## config.mk

```make
export PLATFORM = asap7
export DESIGN_NAME = toplayici_denetleyici
export DESIGN_NICKNAME = d
export VERILOG_FILES = /design/src/rtl/toplayici_denetleyici.sv
export SDC_FILE = /design/constraint.sdc
export NUM_CORES = 1
export LEC_CHECK = 0
export BUFFER_PORTS_ARGS = -buffer_cell BUFx2_ASAP7_75t_R
export CORE_MARGIN = 1.2
export CORE_UTILIZATION = 51
export CORNER = BC
export CTS_BUF_LIST = BUFx16f_ASAP7_75t_R
export DETAILED_ROUTE_END_ITERATION = 7
export GPL_ROUTABILITY_DRIVEN = 0
export PLACE_DENSITY = 0.93
export SYNTH_ARGS = -nofsm -noshare
export SYNTH_HDL_FRONTEND = slang
export SYNTH_HIERARCHICAL = 1
export SYNTH_MINIMUM_KEEP_SIZE = 0
export SYNTH_SLANG_ARGS = --single-unit
```

## constraint.sdc

```tcl
# times in ps, capacitances in fF
create_clock -name clk_i -period 420 [get_ports clk_i]
set_input_delay 84 -clock clk_i [delete_from_list [all_inputs] [get_ports clk_i]]
set_output_delay 84 -clock clk_i [all_outputs]
set_load 0.5 [all_outputs]
```

## src/rtl/toplayici_denetleyici.sv

```systemverilog
// Two requesters share one 32-bit carry-lookahead adder under round-robin arbitration.
// Define TOPLAYICI_64BIT_EN for two-pass 64-bit add/sub (genis); without it every op is 32-bit.

module carry_lookahead_toplayici (
  input  logic [31:0] deger1_i,
  input  logic [31:0] deger2_i,
  input  logic        elde_i,
  output logic [31:0] toplam_o
);

  logic [31:0] uret;
  logic [31:0] yay;
  logic [7:0]  grup_uret;
  logic [7:0]  grup_yay;
  logic [7:0]  grup_elde;
  logic        unused_son_grup;

  assign uret = deger1_i & deger2_i;
  assign yay  = deger1_i ^ deger2_i;

  // Lookahead inside each 4-bit group; group carries chain on the group generate/propagate terms.
  generate
    for (genvar gi = 0; gi < 8; gi++) begin : g_grup
      logic [3:0] g;
      logic [3:0] p;
      logic [3:0] c;

      assign g    = uret[4*gi +: 4];
      assign p    = yay[4*gi +: 4];
      assign c[0] = grup_elde[gi];
      assign c[1] = g[0] | (p[0] & grup_elde[gi]);
      assign c[2] = g[1] | (p[1] & g[0]) | (p[1] & p[0] & grup_elde[gi]);
      assign c[3] = g[2] | (p[2] & g[1]) | (p[2] & p[1] & g[0])
                  | (p[2] & p[1] & p[0] & grup_elde[gi]);

      assign grup_uret[gi] = g[3] | (p[3] & g[2]) | (p[3] & p[2] & g[1])
                           | (p[3] & p[2] & p[1] & g[0]);
      assign grup_yay[gi]  = &p;

      assign toplam_o[4*gi +: 4] = p ^ c;
    end
  endgenerate

  always_comb begin
    grup_elde[0] = elde_i;
    for (int k = 1; k < 8; k++) begin
      grup_elde[k] = grup_uret[k-1] | (grup_yay[k-1] & grup_elde[k-1]);
    end
  end

  // The adder exposes no carry-out, so the top group's terms go nowhere.
  assign unused_son_grup = grup_uret[7] | grup_yay[7];

endmodule

module toplayici_denetleyici (
  input  logic        clk_i,
  input  logic        rst_i,
  input  logic        istek0_gecerli_i,
  output logic        istek0_hazir_o,
  input  logic [63:0] istek0_deger1_i,
  input  logic [63:0] istek0_deger2_i,
  input  logic        istek0_cikar_i,
  input  logic        istek0_genis_i,
  input  logic        istek1_gecerli_i,
  output logic        istek1_hazir_o,
  input  logic [63:0] istek1_deger1_i,
  input  logic [63:0] istek1_deger2_i,
  input  logic        istek1_cikar_i,
  input  logic        istek1_genis_i,
  output logic        sonuc_gecerli_o,
  output logic        sonuc_hedef_o,
  output logic [63:0] sonuc_o,
  output logic        mesgul_o
);

`ifdef TOPLAYICI_64BIT_EN
  localparam int OW = 64;
`else
  localparam int OW = 32;
`endif

  localparam logic [1:0] BOSTA = 2'd0;
  localparam logic [1:0] ALT   = 2'd1;
`ifdef TOPLAYICI_64BIT_EN
  localparam logic [1:0] UST   = 2'd2;
`endif
  localparam logic [1:0] SONUC = 2'd3;

  logic [1:0]    durum_q, durum_d;
  logic          son_hizmet_q, son_hizmet_d;
  logic          hedef_q, hedef_d;
  logic          cikar_q, cikar_d;
  logic [OW-1:0] deger1_q, deger1_d;
  logic [OW-1:0] deger2_q, deger2_d;
  logic [63:0]   sonuc_q, sonuc_d;
  logic          sonuc_gecerli_q, sonuc_gecerli_d;
  logic          sonuc_hedef_q, sonuc_hedef_d;
`ifdef TOPLAYICI_64BIT_EN
  logic          genis_q, genis_d;
  logic [31:0]   alt_q, alt_d;
  logic          elde_q, elde_d;
  logic          alt_elde;
`else
  logic          unused_girisler;
`endif

  logic          bosta;
  logic          izin0;
  logic          izin1;
  logic          kabul;
  logic [31:0]   add_a;
  logic [31:0]   add_b;
  logic          add_ci;
  logic [31:0]   toplam;

  carry_lookahead_toplayici u_toplayici (
    .deger1_i (add_a),
    .deger2_i (add_b),
    .elde_i   (add_ci),
    .toplam_o (toplam)
  );

  // Gated by rst_i so neither requester sees an acceptance while reset is held.
  assign bosta = rst_i && (durum_q == BOSTA);
  assign izin0 = istek0_gecerli_i && (!istek1_gecerli_i || son_hizmet_q);
  assign izin1 = istek1_gecerli_i && (!istek0_gecerli_i || !son_hizmet_q);

  assign istek0_hazir_o = bosta && izin0;
  assign istek1_hazir_o = bosta && izin1;
  assign kabul          = istek0_hazir_o || istek1_hazir_o;

  always_comb begin
    add_a  = deger1_q[31:0];
    add_b  = cikar_q ? ~deger2_q[31:0] : deger2_q[31:0];
    add_ci = cikar_q;
`ifdef TOPLAYICI_64BIT_EN
    if (durum_q == UST) begin
      add_a  = deger1_q[63:32];
      add_b  = cikar_q ? ~deger2_q[63:32] : deger2_q[63:32];
      add_ci = elde_q;
    end
`endif
  end

`ifdef TOPLAYICI_64BIT_EN
  // Unsigned wrap test recovers the low-pass carry; with carry-in set, equality also means carry.
  assign alt_elde = cikar_q ? (toplam <= deger1_q[31:0]) : (toplam < deger1_q[31:0]);
`else
  assign unused_girisler = ^{istek0_genis_i, istek1_genis_i,
                             istek0_deger1_i[63:32], istek0_deger2_i[63:32],
                             istek1_deger1_i[63:32], istek1_deger2_i[63:32]};
`endif

  always_comb begin
    durum_d         = durum_q;
    son_hizmet_d    = son_hizmet_q;
    hedef_d         = hedef_q;
    cikar_d         = cikar_q;
    deger1_d        = deger1_q;
    deger2_d        = deger2_q;
    sonuc_d         = sonuc_q;
    sonuc_gecerli_d = 1'b0;
    sonuc_hedef_d   = sonuc_hedef_q;
`ifdef TOPLAYICI_64BIT_EN
    genis_d         = genis_q;
    alt_d           = alt_q;
    elde_d          = elde_q;
`endif

    case (durum_q)
      BOSTA: begin
        if (kabul) begin
          hedef_d      = istek1_hazir_o;
          son_hizmet_d = istek1_hazir_o;
          cikar_d      = istek1_hazir_o ? istek1_cikar_i : istek0_cikar_i;
          deger1_d     = istek1_hazir_o ? istek1_deger1_i[OW-1:0] : istek0_deger1_i[OW-1:0];
          deger2_d     = istek1_hazir_o ? istek1_deger2_i[OW-1:0] : istek0_deger2_i[OW-1:0];
`ifdef TOPLAYICI_64BIT_EN
          genis_d      = istek1_hazir_o ? istek1_genis_i : istek0_genis_i;
`endif
          durum_d      = ALT;
        end
      end

      ALT: begin
`ifdef TOPLAYICI_64BIT_EN
        alt_d  = toplam;
        elde_d = alt_elde;
        if (genis_q) begin
          durum_d = UST;
        end else begin
          sonuc_d         = {32'h0, toplam};
          sonuc_gecerli_d = 1'b1;
          sonuc_hedef_d   = hedef_q;
          durum_d         = SONUC;
        end
`else
        sonuc_d         = {32'h0, toplam};
        sonuc_gecerli_d = 1'b1;
        sonuc_hedef_d   = hedef_q;
        durum_d         = SONUC;
`endif
      end

`ifdef TOPLAYICI_64BIT_EN
      UST: begin
        sonuc_d         = {toplam, alt_q};
        sonuc_gecerli_d = 1'b1;
        sonuc_hedef_d   = hedef_q;
        durum_d         = SONUC;
      end
`endif

      SONUC: begin
        durum_d = BOSTA;
      end

      default: begin
        durum_d = BOSTA;
      end
    endcase
  end

  always_ff @(posedge clk_i or negedge rst_i) begin
    if (!rst_i) begin
      durum_q         <= BOSTA;
      son_hizmet_q    <= 1'b1;
      hedef_q         <= 1'b0;
      cikar_q         <= 1'b0;
      deger1_q        <= '0;
      deger2_q        <= '0;
      sonuc_q         <= '0;
      sonuc_gecerli_q <= 1'b0;
      sonuc_hedef_q   <= 1'b0;
`ifdef TOPLAYICI_64BIT_EN
      genis_q         <= 1'b0;
      alt_q           <= '0;
      elde_q          <= 1'b0;
`endif
    end else begin
      durum_q         <= durum_d;
      son_hizmet_q    <= son_hizmet_d;
      hedef_q         <= hedef_d;
      cikar_q         <= cikar_d;
      deger1_q        <= deger1_d;
      deger2_q        <= deger2_d;
      sonuc_q         <= sonuc_d;
      sonuc_gecerli_q <= sonuc_gecerli_d;
      sonuc_hedef_q   <= sonuc_hedef_d;
`ifdef TOPLAYICI_64BIT_EN
      genis_q         <= genis_d;
      alt_q           <= alt_d;
      elde_q          <= elde_d;
`endif
    end
  end

  assign sonuc_gecerli_o = sonuc_gecerli_q;
  assign sonuc_hedef_o   = sonuc_hedef_q;
  assign sonuc_o         = sonuc_q;
  assign mesgul_o        = (durum_q != BOSTA);

endmodule

```

## asap7_excerpts/config.mk

```make
# From asap7/config.mk (excerpt)
# The design's config.mk overrides what is set with ?=.
export DONT_USE_CELLS          = *x1p*_ASAP7* *xp*_ASAP7*
export DONT_USE_CELLS          += SDF* ICG*
export IO_PLACER_H             ?= M4
export IO_PLACER_V             ?= M5
export PLACE_DENSITY ?= 0.60
export MIN_ROUTING_LAYER       ?= M2
export MIN_CLK_ROUTING_LAYER   ?= M4
export MAX_ROUTING_LAYER       ?= M7
```

## asap7_excerpts/tech.lef

```lef
# From asap7/lef/asap7_tech_1x_201209.lef (excerpt)
LAYER M2
  TYPE ROUTING ;
  DIRECTION HORIZONTAL ;
  WIDTH 0.018 ;
  PITCH 0.045 0.036 ;
END M2
LAYER M3
  TYPE ROUTING ;
  DIRECTION VERTICAL ;
  PITCH 0.036 ;
  WIDTH 0.018 ;
END M3
LAYER M4
  TYPE ROUTING ;
  DIRECTION HORIZONTAL ;
  PITCH 0.048 ;
  WIDTH 0.024 ;
END M4
LAYER M5
  TYPE ROUTING ;
  DIRECTION VERTICAL ;
  PITCH 0.048 ;
  WIDTH 0.024 ;
END M5
LAYER M6
  TYPE ROUTING ;
  DIRECTION HORIZONTAL ;
  PITCH 0.064 ;
  WIDTH 0.032 ;
END M6
LAYER M7
  TYPE ROUTING ;
  DIRECTION VERTICAL ;
  PITCH 0.064 ;
  WIDTH 0.032 ;
  TYPE ROUTING ;
  DIRECTION VERTICAL ;
END M7
# From asap7/lef/asap7sc7p5t_28_R_1x_220121a.lef (excerpt)
SITE asap7sc7p5t
  CLASS CORE ;
  SIZE 0.054 BY 0.270 ;
END asap7sc7p5t
```

## asap7_excerpts/setRC.tcl

```tcl
# From asap7/setRC.tcl (excerpt)
# Resistance in kohm and capacitance in fF, per um of wire. Final timing uses extracted values instead.
set_layer_rc -layer M2 -resistance 4.62311E-02 -capacitance 1.84542E-01
set_layer_rc -layer M3 -resistance 3.63251E-02 -capacitance 1.53955E-01
set_layer_rc -layer M4 -resistance 2.03083E-02 -capacitance 1.89434E-01
set_layer_rc -layer M5 -resistance 1.93005E-02 -capacitance 1.71593E-01
set_layer_rc -layer M6 -resistance 1.18619E-02 -capacitance 1.76146E-01
set_layer_rc -layer M7 -resistance 1.25311E-02 -capacitance 1.47030E-01
set_wire_rc -signal -resistance 3.23151E-02 -capacitance 1.73323E-01
set_wire_rc -clock -resistance 5.13971E-02 -capacitance 1.44549E-01
```

## asap7_excerpts/cells.lib

```liberty
/* Parts of the Liberty data used for synthesis and timing (excerpt, values as in the source). It
   holds, for a selection of cell families, the type with the most total area after synthesis (run
   1). It also covers part of the worst setup path after layout (run 1). Some of that path's arcs
   have their delay table, in full. The other tables are samples, cut to their first index points.
   Units and nominal conditions, the same in each file, are given once. Other cells, attributes and
   tables are omitted. */
/* asap7/lib/NLDM/asap7sc7p5t_AO_RVT_FF_nldm_211120.lib.gz */
library (asap7sc7p5t_AO_RVT_FF_nldm_211120) {
  delay_model : table_lookup;
  capacitive_load_unit (1,ff);
  leakage_power_unit : "1pW";
  time_unit : "1ps";
  voltage_unit : "1V";
  nom_temperature : 0;
  nom_voltage : 0.77;
  operating_conditions (PVT_0P77V_0C) {
    process : 1;
    temperature : 0;
    voltage : 0.77;
  }
  lu_table_template (delay_template_7x7_x1) {
    variable_1 : input_net_transition;
    variable_2 : total_output_net_capacitance;
  }
  cell (AO21x1_ASAP7_75t_R) {
    area : 0.08748;
    pin (Y) {
      direction : output;
      function : "(A1 * A2) + (B)";
      max_capacitance : 46.08;
      timing () {
        related_pin : "A1";
        timing_sense : positive_unate;
        timing_type : combinational;
        cell_fall (delay_template_7x7_x1) {
          index_1 ("5, 10, 20, 40, 80, 160, 320");
          index_2 ("0.72, 1.44, 2.88, 5.76, 11.52, 23.04, 46.08");
          values ( \
            "14.2571, 16.4411, 20.2241, 27.1479, 40.5492, 67.1766, 120.356", \
            "15.7496, 17.9323, 21.7202, 28.649, 42.0583, 68.6894, 121.87", \
            "18.6259, 20.8265, 24.6215, 31.5558, 44.9752, 71.6158, 124.8", \
            "22.8343, 25.0844, 28.9883, 36.0342, 49.4996, 76.1285, 129.303", \
            "28.8652, 31.261, 35.103, 42.2648, 55.7363, 82.5066, 135.692", \
            "37.7409, 40.306, 44.4185, 51.5643, 65.0574, 91.8543, 145.171", \
            "51.3679, 54.197, 58.655, 65.942, 79.5256, 106.239, 159.547" \
          );
        }
      }
    }
    pin (A1) {
      direction : input;
      capacitance : 0.620008;
    }
    pin (A2) {
      direction : input;
      capacitance : 0.634173;
    }
    pin (B) {
      direction : input;
      capacitance : 0.634463;
    }
  }
  cell (AOI22x1_ASAP7_75t_R) {
    area : 0.1458;
    leakage_power () {
      value : 122.703;
    }
    pin (Y) {
      direction : output;
      function : "(!A1 * !B1) + (!A1 * !B2) + (!A2 * !B1) + (!A2 * !B2)";
      max_capacitance : 46.08;
    }
    pin (A1) {
      direction : input;
      capacitance : 1.19891;
    }
    pin (A2) {
      direction : input;
      capacitance : 1.33496;
    }
    pin (B1) {
      direction : input;
      capacitance : 1.10319;
    }
    pin (B2) {
      direction : input;
      capacitance : 1.24856;
    }
  }
}
/* asap7/lib/NLDM/asap7sc7p5t_SIMPLE_RVT_FF_nldm_211120.lib.gz */
library (asap7sc7p5t_SIMPLE_RVT_FF_nldm_250407) {
  lu_table_template (delay_template_7x7) {
    variable_1 : input_net_transition;
    variable_2 : total_output_net_capacitance;
  }
  cell (XOR2x2_ASAP7_75t_R) {
    area : 0.16038;
    cell_leakage_power : 157.72;
    leakage_power () {
      value : 157.72;
    }
    pin (Y) {
      direction : output;
      function : "(A * !B) + (!A * B)";
      max_capacitance : 92.16;
      timing () {
        related_pin : "A";
        timing_sense : non_unate;
        timing_type : combinational;
        cell_rise (delay_template_7x7) {
          index_1 ("5, 10, 20, 40, 80, 160, 320");
          index_2 ("1.44, 2.88, 5.76, 11.52, 23.04, 46.08, 92.16");
          values ( \
            "23.4709, 26.0977, 30.5693, 38.6187, 54.0005, 84.4399, 145.205", \
            "24.9618, 27.5928, 32.0635, 40.1134, 55.4939, 85.9426, 146.701", \
            "27.5547, 30.1879, 34.6614, 42.7134, 58.1006, 88.5449, 149.304", \
            "31.3886, 34.001, 38.463, 46.5056, 61.9142, 92.3565, 153.093", \
            "37.0121, 39.6316, 44.0942, 52.1406, 67.5065, 97.9539, 158.701", \
            "45.4209, 48.0438, 52.5235, 60.5976, 75.9754, 106.402, 167.142", \
            "58.165, 60.816, 65.3113, 73.4073, 88.825, 119.302, 180.009" \
          );
        }
      }
    }
    pin (A) {
      direction : input;
      capacitance : 0.995826;
    }
    pin (B) {
      direction : input;
      capacitance : 1.08174;
    }
  }
}
/* asap7/lib/NLDM/asap7sc7p5t_SEQ_RVT_FF_nldm_220123.lib */
library (asap7sc7p5t_SEQ_RVT_FF_nldm_220123) {
  lu_table_template (delay_template_7x7) {
    variable_1 : input_net_transition;
    variable_2 : total_output_net_capacitance;
  }
  power_lut_template (passive_power_template_7x1) {
    variable_1 : input_transition_time;
  }
  cell (DFFASRHQNx1_ASAP7_75t_R) {
    area : 0.37908;
    leakage_power () {
      value : 190.671;
    }
    pin (QN) {
      direction : output;
      function : "IQN";
      max_capacitance : 46.08;
      timing () {
        related_pin : "CLK";
        timing_sense : non_unate;
        timing_type : rising_edge;
        cell_fall (delay_template_7x7) {
          index_1 ("5, 10, 20, 40, 80, 160, 320");
          index_2 ("0.72, 1.44, 2.88, 5.76, 11.52, 23.04, 46.08");
          values ( \
            "36.5224, 40.4407, 46.7566, 56.3899, 71.9257, 99.6584, 153.253", \
            "38.0546, 41.9779, 48.2945, 57.9249, 73.4601, 101.169, 154.744", \
            "40.8568, 44.7739, 51.0991, 60.73, 76.2625, 103.966, 157.508", \
            "45.0069, 48.9207, 55.2367, 64.8754, 80.4174, 108.155, 161.747", \
            "50.5199, 54.4289, 60.7485, 70.3828, 85.9414, 113.695, 167.257", \
            "57.7569, 61.6462, 67.9493, 77.5765, 93.1119, 120.851, 174.49", \
            "66.8251, 70.6945, 76.9778, 86.5942, 102.135, 129.85, 183.41" \
          );
        }
      }
    }
    pin (CLK) {
      direction : input;
      capacitance : 0.503152;
      internal_power () {
        when : "(!D * !RESETN * !SETN * !QN)";
        rise_power (passive_power_template_7x1) {
          index_1 ("5, 10, 20");
          values ( \
            "0.3345, 0.32966, 0.324972" \
          );
        }
      }
    }
    pin (D) {
      direction : input;
      capacitance : 0.623429;
    }
    pin (RESETN) {
      direction : input;
      capacitance : 0.802909;
    }
    pin (SETN) {
      direction : input;
      capacitance : 1.16446;
    }
    ff (IQN,IQNN) {
      clear : "!SETN";
      clocked_on : "CLK";
      next_state : "!D";
      preset : "!RESETN";
    }
  }
}
```

# Yosys cells after proc, flatten, opt, wreduce, memory -nomap -nowiden
# Index checks and enable logic that the tools add are counted.
# Widths: inputs -> output; s select.
[totals]
regBits = 103
output_inout_bits = 69
elab_cells = 240
[classes]
reduce_logical = 21
mux = 7
bitwise_logic = 201
n_eq_ne = 2
[op_table]
columns = ["op", "n"]
rows = [
  ["$and 1x1->1", 114],
  ["$mux 32", 3],
  ["$or 1x1->1", 76],
  ["$not 32->32", 1],
  ["$xor 32x32->32", 1],
  ["$xor 4x4->4", 8],
  ["$and 31x31->31", 1],
  ["$reduce_and 4->1", 7],
  ["$logic_and 1x1->1", 5],
  ["$pmux 2 s2", 1],
  ["$logic_not 1->1", 3],
  ["$logic_or 1x1->1", 3],
  ["$eq 2x1->1 const B", 1],
  ["$logic_not 2->1", 1],
  ["$mux 1", 2],
  ["$mux 2", 1],
  ["$ne 2x2->1 const B", 1],
  ["$reduce_and 2->1", 1],
  ["$reduce_bool 2->1", 1],
]

# Depth between registers and ports, before layout
# Gate-level depths: netlist (run 1).
[depth]
depth_word = 23
depth_mapped = 17
depth_no_buf = 14

# By module
# The synthesis (run 1) kept the hierarchy.
[modules_own_cells]
columns = ["mod", "area_each_um2", "n_inst", "cells_each"]
rows = [
  ["toplayici_denetleyici", 84.068, 1, 555],
  ["carry_lookahead_toplayici", 21.476, 1, 172],
]

# Least setup slack after synthesis (run 1)
# No wires, ideal clock.
[synth_path]
path_type = "reg2reg"
start = "register cikar_q, in the netlist add_ci"
end = "register sonuc_q[23], in the netlist sonuc_o[23]"
t_required_ps = 405.2
setup_time_ps = 14.8
period_less_slack_ps = 377.9
path_slack_ps = 42.1
path_stages_with_launch = 17
arrival_ps = 363.1
path_cell_list = "DFFASRHQNx1 BUFx2 BUFx2 XOR2x2 XOR2x2 OA211x2 OA21x2 AO211x2 AO21x1 BUFx6f AO21x2 FAx1 INVx1 MAJx2 MAJx2 XOR2x2 AO21x1"
[synth_between]
word_cells_on_any_way = 67
[synth_rtl]
columns = ["element", "line", "text"]
rows = [
  ["start: declaration", "93", "logic cikar_q, cikar_d;"],
  ["start signal: assignment", "245", "cikar_q <= cikar_d;"],
  ["$mux 32 *", "135", "add_b = cikar_q ? ~deger2_q[31:0] : deger2_q[31:0];"],
  ["named net add_b[4]", "113", "logic [31:0] add_b;"],
  ["$xor 32x32->32 or $and 31x31->31 (tied branches)", "19, 18", ""],
  ["$reduce_and 4->1 or $and 1x1->1 (tied branches)", "38, 37", ""],
  ["$and 1x1->1 or $or 1x1->1 (tied branches)", "47, 37", ""],
  ["$or 1x1->1 *", "47", "grup_elde[k] = grup_uret[k-1] | (grup_yay[k-1] & grup_elde[k-1]);"],
  ["$and 1x1->1 *", "47", ""],
  ["$or 1x1->1 *", "47", ""],
  ["$and 1x1->1 *", "47", ""],
  ["$or 1x1->1 *", "47", ""],
  ["$and 1x1->1 *", "47", ""],
  ["$or 1x1->1 *", "47", ""],
  ["$and 1x1->1 *", "34", "| (p[2] & p[1] & p[0] & grup_elde[gi]);"],
  ["$or 1x1->1 *", "34", ""],
  ["$xor 4x4->4 *", "40", "assign toplam_o[4*gi +: 4] = p ^ c;"],
  ["named net toplam[23]", "115", "logic [31:0] toplam;"],
  ["end signal: assignment", "248", "sonuc_q <= sonuc_d;"],
  ["end: declaration", "96", "logic [63:0] sonuc_q, sonuc_d;"],
]
# The timed path passes the listed nets; every way through them passes the cells marked *.
# A chain may end at the register's enable or synchronous reset.

# Worst setup path after layout (run 1)
# Same ends and word-level chain as after synthesis.

# Cells and area after synthesis (run 1), for the excerpt's cell types
[synth_cells_by_type]
columns = ["cell_type", "n", "area_um2"]
rows = [
  ["DFFASRHQNx1", 103, 39.045],
  ["XOR2x2", 70, 11.227],
  ["AOI22x1", 65, 9.477],
  ["AO21x1", 49, 4.287],
  ["other types (33)", 440, 41.509],
  ["total", 727, 105.545],
]

# Slew, load and delay along the final worst setup path (run 1)
# Extracted parasitics: loads include the wires, and delays are computed at the effective capacitance, not at the whole load.
[layout_path_start]
path_type = "reg2reg"
launch_clock_arrival_ps = 39.7
[layout_arcs]
columns = ["cell_type", "pins", "edges", "input_wire_delay_ps", "input_slew_ps", "load_fF", "cell_delay_ps", "out_arrival_ps"]
rows = [
  ["DFFASRHQNx1", "CLK to QN", "rise to fall", 0.0, 12.0, 1.37, 42.1, 81.8],
  ["BUFx6f", "A to Y", "fall to fall", 0.1, 18.6, 31.08, 22.4, 104.3],
  ["XOR2x2", "A to Y", "fall to rise", 17.8, 62.6, 5.00, 40.3, 162.4],
  ["XOR2x2", "B to Y", "rise to fall", 0.4, 20.6, 0.49, 20.7, 183.5],
  ["OA211x2", "C to Y", "fall to fall", 0.0, 6.7, 0.66, 26.1, 209.7],
  ["OA21x2", "B to Y", "fall to fall", 0.0, 9.2, 3.34, 16.3, 226.0],
  ["AO211x2", "A1 to Y", "fall to fall", 0.6, 13.4, 4.51, 22.5, 249.2],
  ["AO21x1", "A1 to Y", "fall to fall", 1.5, 17.5, 4.51, 27.4, 278.1],
  ["AO21x2", "A1 to Y", "fall to fall", 0.8, 26.8, 4.40, 28.3, 307.2],
  ["FAx1", "A to CON", "fall to rise", 0.3, 16.2, 1.86, 22.9, 330.5],
  ["INVx1", "A to Y", "rise to fall", 0.1, 37.5, 1.17, 11.3, 341.8],
  ["MAJx2", "C to Y", "fall to fall", 0.1, 14.1, 1.12, 21.2, 363.2],
  ["MAJx2", "C to Y", "fall to fall", 0.1, 7.9, 1.22, 19.9, 383.1],
  ["XOR2x2", "B to Y", "fall to rise", 0.1, 8.2, 0.93, 23.9, 407.1],
  ["AO21x1", "A1 to Y", "rise to rise", 0.1, 7.4, 0.72, 12.7, 419.9],
]
[layout_path_end]
arrival_ps = 420.0
t_required_ps = 445.2
path_slack_ps = 25.3

==> impl_metrics.csv, run 1 <==
group,metric,value,unit
clocking,cts_sinks,103,
pwr,power.density_cell_area,30200,nW/µm²
setup_path,critPathKind,"reg -> reg",
run_status,status,"finished, final reports clean",
place,portBuffers,170,
worst_hold_path,min_path_type,"reg -> reg",
worst_hold_path,whs_path_depth,1,
setup_path,r2r_setup_slack,25,ps
sta,fin_setup_tns,0,ps
final_layout,fillers,989,
clocking,ctsResizeCount,0,
final_layout,seqCellArea,39.0,µm²
final_layout,final_nets,1253,
sta,fmax,2.53,GHz
clocking,hold_buffers,0,
grt,grt_pass1_wl,3290,µm
floorplanning,core_area,201,µm²
synthesis,async_reset_ff_share,100,%
clocking,clockBufferDepth,2,
final_layout,drive_gt1_share,35.0,%
floorplanning,io_pins,333,
floorplanning,die-area,282,µm²
pwr,p_leak,64.6,nW
setup_path,path_common_cell,"XOR2x2",
sta,finalSetupViolations,0,
clocking,clockRootBuffer,"BUFx16f",
job,cap_violations,0,
clocking,clkTransAtPathRegs,12,ps
grt,grt_max_degree,103,
setup_path,rr_startpoint,"add_ci$_DFFE_PN0P_",
clocking,htree_levels,3,
sta,finClkSkew,6.07,ps
final_layout,synthToLayoutAreaGrowth,18.1,%
synthesis,syn_area,106,µm²
synthesis,seq_area_frac_synth,37.0,%
synthesis,ys_ff_latch,103,
sta,rsz0062_at_grt,"false",
drt,drc_errors,0,
grt,gr-total-overflow,0,
synthesis,synthDistinctLibCells,37,
setup_path,slowest_delay,42,ps
floorplanning,rows,52,
sta,relSlewSlack,29.9,%
setup_path,required,445,ps
synthesis,synth.largest_area_cell,"DFFASRHQNx1",
sta,tightestPinTransition,224,ps
synthesis,synth_cells,727,
clocking,worstSkewPairLatency,41,ps
synthesis,ys_top_cells_by_area,"DFFASRHQNx1 37%, XOR2x2 11%, AOI22x1 9.0%",
place,hpwlAfterDp,1640,µm
floorplanning,fp.dieW,16.8,µm
floorplanning,dieHeight,16.8,µm
drt,viasPerCell,6.51,
pwr,vdd_drop_max,0.00769,V
setup_path,worstSetupStartpointType,"flop",
sta,timing.final.crit_share,94.0,%
synthesis,ys_top_cells_by_count,"103 x DFFASRHQNx1, 90 x INVx1, 70 x XOR2x2",
clocking,postCtsSetupBuffers,0,
synthesis,ys_warn_count,33,
clocking,cts_tree,"built",
drt,num_vias,7080,
final_layout,multi_input_area,55.5,µm²
setup_path,crit_slowest_cell,"DFFASRHQNx1",
grt,grt_pass1_vias,6800,
synthesis,synthFlopType,"DFFASRHQNx1",
synthesis,yosysMostFrequentCell,"DFFASRHQNx1",
setup_path,worstPathArrival,420,ps
drt,routedWlPerCell,1.90,µm
pwr,p_total,3.76,mW
setup_path,regToRegEndpoint,"sonuc_o[23]$_DFFE_PN0P_",
sta,min_period,395,ps
drt,ant_nets,0,
synthesis,postSynthAreaPerCell,0.145,µm²
worst_hold_path,worstHoldStart,"son_hizmet_q$_DFFE_PN1P_",
drt,first_pass_iters,4,
setup_path,crit_path_max_fanout,25,
drt,drt_iter0_markers,111,
setup_path,cp-end-kind,"flop",
final_layout,n_antenna_cell,0,
sta,final_hold_viol_count,0,
drt,totalWireLength,2070,µm
grt,grt_usage,8.95,%
floorplanning,start_util,52.5,%
synthesis,synth_top_cell_area_share,37.0,%
setup_path,reg2regPathDepth,14,
clocking,numCtsBuffers,9,
worst_hold_path,hold_end,"son_hizmet_q$_DFFE_PN1P_",
setup_path,cp_cell_sequence,"BUFx6f -> XOR2x2 -> XOR2x2 -> OA211x2 -> OA21x2 -> AO211x2 -> AO21x1 -> AO21x2 -> FAx1 -> INVx1 -> MAJx2 -> MAJx2 -> XOR2x2 -> AO21x1",
sta,slew_viol_final,0,
==> kinds of logic after synthesis <==
kind of cell,after synthesis,synth area share [%]
AOI/OAI and AO/OA,203,23.2
xor gates and xnor gates,83,12.7
adders and majority gates,38,5.42
buffers and inverters,166,10.4
DFF,103,37.0
other,2,0.0829
and+or+nand+nor,132,11.2
==> metal layers <==
layer	track usage (%)	wire, µm	vias up
M5	4.23	150	2
M3	17.9	986	456
M2	18.9	700	3814
M7	0	0	-
M6	0	0	0
M4	2.92	229	122
M1	-	-	2686
==> registers in the layout, summed over array words and instances (netlist names) <==
| name | cells |
|---|---|
| add_a | 32 |
| add_ci | 1 |
| deger2_q | 32 |
| durum_q | 2 |
| hedef_q | 1 |
| son_hizmet_q | 1 |
| sonuc_gecerli_o | 1 |
| sonuc_hedef_o | 1 |
| sonuc_o | 32 |
==> worst max-delay path by stage <==
stage                                   end                from  slack, ps
finish              sonuc_o[23]$_DFFE_PN0P_  add_ci$_DFFE_PN0P_         25
floorplan           sonuc_o[23]$_DFFE_PN0P_  add_ci$_DFFE_PN0P_         42
global route        sonuc_o[23]$_DFFE_PN0P_  add_ci$_DFFE_PN0P_         22
CTS                 sonuc_o[23]$_DFFE_PN0P_  add_ci$_DFFE_PN0P_         31
global placement    sonuc_o[23]$_DFFE_PN0P_  add_ci$_DFFE_PN0P_         34
detailed placement  sonuc_o[23]$_DFFE_PN0P_  add_ci$_DFFE_PN0P_         33
==> layout make-up <==
| type | instances | area share, % |
|---|---|---|
| Inverter | 91 | 3.20 |
| Clock buffer | 9 | 2.32 |
| Tie cell | 135 | 4.74 |
| Clock inverter | 6 | 0.351 |
| Timing Repair Buffer | 183 | 11.1 |
| Sequential cell | 103 | 31.3 |
| Tap cell | 104 | 2.43 |
| Multi-Input combinational cell | 456 | 44.5 |
==> placed cells by master, fill, tap and decap left out, drive strengths merged, types with 3 or more instances in the layout <==
master	netlist	final
TIELO	1	32
OA21	8	8
FA	10	10
BUF	75	192
OA211	4	4
AO21	50	50
AOI21	67	67
NAND2	68	68
MAJ	28	28
OR2	3	3
XNOR2	11	11
XOR2	72	72
INV	91	97
NOR2	35	35
AOI22	65	65
AND3	8	8
DFFASRHQN	103	103
AND2	14	14
TIEHI	1	103
==> where the power goes <==
part           switching, mW  internal (mW)  leakage, nW  total (mW)
combinational           1.15           1.44         49.0        2.59
sequential             0.162          0.664         12.4       0.826
clock                  0.147          0.201         3.23       0.349
total                   1.46           2.31         64.6        3.76
==> worst max-delay path, delay by kind of cell (launching register included) <==
| family | cells | cell delay (ps) |
|---|---|---|
| flops | 1 | 42 |
| buf+inv | 2 | 34 |
| xor+xnor | 3 | 85 |
| compound gates | 6 | 133 |
| fa+ha+maj | 3 | 64 |
==> per-stage QoR <==
step	cell area (µm²)	hold slack (ps)	utilization, %	cells	setup slack, ps
after floorplan	111	37.1	-	860	42.1
after global placement	121	37.9	60.4	1072	33.9
after detailed placement	121	38.4	60.4	1072	33.5
after CTS	125	38.8	62.0	1087	31.1
after global routing	125	39.2	62.0	1087	22.2
final	125	38.5	62.0	1087	25.3
No activity file was read; power rests on OpenSTA's default activity.
==> run 2: changes to the inputs <==
Settings changed: SETUP_SLACK_MARGIN from default to 40.0.
==> impl_metrics.csv, run 2 (synthesis results as in run 1) <==
group,metric,value,unit
sta,finClkSkew,6.53,ps
drt,num_vias,7175,
final_layout,stdcell_area,125,µm²
final_layout,final_cells,1093,
sta,fmax,2.64,GHz
clocking,clkTransAtPathRegs,12,ps
final_layout,drive_gt1_share,35.5,%
drt,dr_wl_m3,1010,µm
floorplanning,start_util,52.5,%
sta,relSlewSlack,29.4,%
final_layout,utilization,62.4,%
setup_path,worstSetupStartpointType,"flop",
place,portBuffers,170,
floorplanning,io_pins,333,
drt,drt_iter0_markers,132,
final_layout,final_nets,1259,
grt,grt_usage,8.98,%
floorplanning,rows,52,
worst_hold_path,min_path_type,"reg -> reg",
drt,ant_nets,0,
clocking,cts_tree,"built",
setup_path,required,445,ps
pwr,power.density_cell_area,30400,nW/µm²
sta,timing.final.crit_share,90.1,%
clocking,htree_levels,3,
place,hpwlAfterDp,1640,µm
pwr,p_leak,65.1,nW
sta,rsz0062_at_grt,"false",
drt,first_pass_iters,4,
setup_path,worstPathArrival,404,ps
final_layout,final_common_cell,"BUFx2",
drt,wl_m4,238,µm
grt,grt_max_degree,103,
sta,fin_setup_tns,0,ps
drt,routedWlPerCell,1.93,µm
clocking,clockRootBuffer,"BUFx16f",
final_layout,mostFrequentLayoutCells,"170 x BUFx2, 103 x DFFASRHQNx1, 103 x TIEHIx1, 90 x INVx1, 70 x XOR2x2",
pwr,p_total,3.81,mW
final_layout,synthToLayoutAreaGrowth,18.7,%
setup_path,critPathKind,"reg -> reg",
grt,grt_pass1_wl,3300,µm
clocking,numCtsBuffers,9,
drt,drc_errors,0,
sta,slew_viol_final,0,
drt,wl_m2,702,µm
sta,final_hold_viol_count,0,
clocking,cts_sinks,103,
drt,viasPerCell,6.56,
grt,grt_pass1_vias,6812,
floorplanning,dieHeight,16.8,µm
pwr,vdd_drop_max,0.00769,V
setup_path,crit_path_max_fanout,13,
run_status,status,"finished, final reports clean",
clocking,clockBufferDepth,2,
job,cap_violations,0,
final_layout,n_antenna_cell,0,
floorplanning,die-area,282,µm²
drt,totalWireLength,2110,µm
sta,finalSetupViolations,0,
place,place_area,121,µm²
place,dp.cells,1072,
setup_path,cp-end-kind,"flop",
sta,min_period,378,ps
clocking,worstSkewPairLatency,41,ps
floorplanning,fp.dieW,16.8,µm
grt,gr-total-overflow,0,
floorplanning,core_area,201,µm²
sta,tightestPinTransition,226,ps
run 2: cell types whose count changed in the layout (fill, tap and decap cells not counted), sizes merged:
cell / delta
BUF: +6
run 2: cell type report:
cell class,instances,area (µm²)
well taps,104,3.03
tie cells,135,5.90
multi-input cells,456,55.5
clock inverters,6,0.437
inverters,91,3.99
flip-flops and latches,103,39.0
clock buffers,9,2.89
repair buffers,189,14.4
fillers,980,75.6
run 2: worst max-delay path: stages (launching register included):
cell and delay, ps:
DFFASRHQNx1 46, BUFx10 23, XOR2x2 34, XOR2x1 21, OA211x2 27, OA21x2 17
AO211x2 22, AO21x2 23, AO21x2 25, FAx1 21, INVx1 11, MAJx2 21
MAJx2 20, XOR2x2 24, AO21x1 13
run 2: final timing paths:
| path | startpoint | endpoint | slack, ps | cells past startpoint |
|---|---|---|---|---|
| min reg2reg | son_hizmet_q$_DFFE_PN1P_ | son_hizmet_q$_DFFE_PN1P_ | 39 | 1 |
| min in group asynchronous | rst_i | sonuc_o[2]$_DFFE_PN0P_ | 41 | 1 |
| min | son_hizmet_q$_DFFE_PN1P_ | son_hizmet_q$_DFFE_PN1P_ | 39 | 1 |
| max reg2reg | add_ci$_DFFE_PN0P_ | sonuc_o[23]$_DFFE_PN0P_ | 42 | 14 |
| max | add_ci$_DFFE_PN0P_ | sonuc_o[23]$_DFFE_PN0P_ | 42 | 14 |
| max in group asynchronous | rst_i | son_hizmet_q$_DFFE_PN1P_ | 284 | 2 |
run 2: layer usage:
metal | global-route usage [%] | vias to the layer above
M6 | 0 | 0
M2 | 19.0 | 3852
M5 | 4.25 | 2
M4 | 2.90 | 128
M1 | - | 2698
M7 | 0 | -
M3 | 18.0 | 495
run 2: metrics by stage:
stage	worst slack, ps	hold WS, ps
3_3_place_gp	33.9	37.9
2_1_floorplan	42.1	37.1
4_1_cts	41.4	38.8
5_1_grt	38.6	39.2
6_report	41.5	38.5
3_5_place_dp	33.5	38.4
run 2: repair_timing:
action	4_1_cts	5_1_grt
setup buffers	1	4
gates resized for setup	2	0
hold endpoints to repair	0	0
gates cloned	0	1
pin swaps	1	4
hold buffers	0	0
setup endpoints to repair	1	1
run 2: where the power goes:
group | switching (mW) | internal, mW | total (mW) | leakage, nW
combinational | 1.16 | 1.47 | 2.64 | 49.5
clock | 0.147 | 0.201 | 0.348 | 3.23
sequential | 0.163 | 0.664 | 0.827 | 12.4
total | 1.47 | 2.34 | 3.81 | 65.1
==> run 3: changes to the inputs <==
Settings changed: CORE_UTILIZATION 51 to 52, SYNTH_HIERARCHICAL 1 to default, SYNTH_MINIMUM_KEEP_SIZE 0 to default.
==> impl_metrics.csv, run 3 <==
group,metric,value,unit
final_layout,mostFrequentLayoutCells,"171 x BUFx2, 147 x INVx1, 103 x DFFASRHQNx1, 103 x TIEHIx1, 92 x OA211x2",
run_status,status,"finished, final reports clean",
final_layout,fillers,1105,
drt,first_pass_iters,4,
final_layout,final_common_cell,"BUFx2",
synthesis,synthXorXnorAreaFrac,12.6,%
final_layout,final_nets,1455,
worst_hold_path,min_path_type,"reg -> reg",
sta,slew_viol_final,0,
synthesis,yosys.area_share.adder,2.40,%
floorplanning,rows,55,
sta,finClkSkew,4.51,ps
sta,fmax,2.62,GHz
synthesis,ys_ff_latch,103,
grt,use_m4,3.40,%
drt,ant_nets,0,
synthesis,synthFlopType,"DFFASRHQNx1",
job,cap_violations,0,
sta,relSlewSlack,19.5,%
final_layout,drive_gt1_share,47.1,%
sta,final_hold_viol_count,0,
setup_path,critPathKind,"reg -> reg",
synthesis,synthDistinctLibCells,44,
setup_path,cp-end-kind,"flop",
synthesis,postSynthAreaPerCell,0.129,µm²
clocking,htree_levels,3,
synthesis,synth_comb_area_leader,"compound AO/OA/AOI/OAI gates",
setup_path,required,444,ps
synthesis,ys_top_cells_by_count,"149 x INVx1, 103 x DFFASRHQNx1, 92 x OA211x2",
synthesis,ys_warn_count,1,
clocking,clockBufferDepth,2,
clocking,worstSkewPairLatency,40,ps
clocking,cts_tree,"built",
grt,grt_pass1_vias,8240,
place,hpwlAfterDp,1880,µm
synthesis,synth-compound-area-share,26.7,%
drt,totalWireLength,2520,µm
synthesis,yosysMostFrequentCell,"INVx1",
sta,finalSetupViolations,0,
grt,grt_use_m2,22.4,%
floorplanning,start_util,53.3,%
clocking,clockRootBuffer,"BUFx16f",
setup_path,worstSetupStartpointType,"flop",
place,portBuffers,170,
floorplanning,dieHeight,17.6,µm
sta,rsz0062_at_grt,"true",
sta,tightestPinTransition,258,ps
setup_path,worstPathArrival,406,ps
clocking,cts_sinks,103,
grt,gr-total-overflow,0,
drt,drc_errors,0,
drt,viasPerCell,6.95,
synthesis,seq_area_frac_synth,32.6,%
setup_path,crit_path_max_fanout,7,
clocking,numCtsBuffers,9,
grt,grt_usage,9.66,%
setup_path,r2r_setup_slack,38,ps
floorplanning,io_pins,333,
drt,routedWlPerCell,1.94,µm
synthesis,synth_top_cell_area_share,32.6,%
synthesis,synth-simple-area-share,14.1,%
final_layout,synthToLayoutAreaGrowth,18.5,%
grt,gr-usage-m3,18.6,%
floorplanning,core_area,225,µm²
final_layout,n_antenna_cell,0,
sta,timing.final.crit_share,90.9,%
sta,min_period,382,ps
synthesis,synth_cells,926,
sta,fin_setup_tns,0,ps
grt,grt_max_degree,104,
synthesis,synth.largest_area_cell,"DFFASRHQNx1",
synthesis,async_reset_ff_share,100,%
drt,num_vias,9032,
synthesis,ys_top_cells_by_area,"DFFASRHQNx1 33%, OA211x2 9.0%, XNOR2x2 8.8%",
floorplanning,fp.dieW,17.6,µm
clocking,clkTransAtPathRegs,12,ps
grt,grt_pass1_wl,3910,µm
grt,grt-busiest-layer,"M2",
synthesis,syn_area,120,µm²
floorplanning,die-area,309,µm²
drt,drt_iter0_markers,267,
-- run 3: changes by cell type after synthesis, sizes merged, moves of 17 or more --
cell | before | now
NOR2 | 35 | 11
NAND2 | 68 | 87
XOR2 | 72 | 26
XNOR2 | 11 | 68
OA211 | 4 | 92
OA21 | 8 | 87
INV | 91 | 149
MAJ | 28 | 11
BUF | 75 | 94
OR3 | 1 | 18
AOI21 | 67 | 14
AOI22 | 65 | 1
-- run 3: cell type report --
cell class	count	area, µm²	area share (%)
Sequential cell	103	39.0	27.5
Tap cell	110	3.21	2.26
Clock inverter	7	0.860	0.606
Clock buffer	9	2.89	2.03
Tie cell	135	5.90	4.16
Inverter	149	6.58	4.63
Multi-Input combinational cell	578	67.0	47.2
Timing Repair Buffer	208	16.5	11.6
-- run 3: repair_timing --
item                                    in CTS  in global routing
hold endpoints to repair                     0                  0
cloned                                       1                  0
hold buffers                                 0                  0
pin swaps                                   10                  9
resized for setup                            3                  5
setup buffers                               10                  9
endpoints found under the setup margin       7                  5
-- run 3: final timing paths --
kind                                     startpoint                  endpoint  depth (start not counted)
min in group asynchronous                     rst_i   deger2_q[1]$_DFFE_PN0P_                          2
worst max-delay path             add_ci$_DFFE_PN0P_   sonuc_o[23]$_DFFE_PN0P_                         16
max in group asynchronous                     rst_i  deger2_q[11]$_DFFE_PN0P_                          2
worst min-delay path            hedef_q$_DFFE_PN0P_       hedef_q$_DFFE_PN0P_                          1
worst min register to register  hedef_q$_DFFE_PN0P_       hedef_q$_DFFE_PN0P_                          1
worst max register to register   add_ci$_DFFE_PN0P_   sonuc_o[23]$_DFFE_PN0P_                         16
-- run 3: metrics by stage --
stage	hold slack [ps]	utilization [%]	area, µm²	cells	setup WS, ps
after CTS	40.3	62.7	141	1290	42.1
after global routing	41.3	63.2	142	1299	26.8
final	40.0	63.2	142	1299	38.1
after global placement	39.4	60.6	136	1263	8.26
after floorplan	38.4	-	126	1059	49.0
after detailed placement	40.0	60.6	136	1263	3.64
-- run 3: critical path, stage by stage, from the launching register on --
cell	delay, ps
DFFASRHQNx1	45
BUFx6f	19
XNOR2x2	31
XNOR2x1	17
OR2x2	18
OA222x2	23
OA211x2	28
OR3x1	27
AND2x4	17
OA21x2	21
FAx1	22
INVx1	12
AND2x2	17
MAJx2	21
OAI21x1	9
AND3x1	18
AO21x1	12
-- run 3: logic make-up after synthesis --
group / count (synthesis)
adders and majority gates: 18
DFF: 103
and+or+nand+nor: 182
xor gates and xnor gates: 94
buffers and inverters: 243
other: 2
AOI/OAI and AO/OA: 284
-- run 3: per-layer routing --
metal	up-vias	wire, µm	share of wire (%)
M7	-	0	0
M2	4874	887	35
M3	662	1170	46
M5	0	124	4.9
M4	107	339	13
M1	3389	-	-
M6	0	0	0
Power of run 3 is left out: the tool's default activity adds up to more than one toggle a clock period on the data nets, which glitch-free logic cannot reach.
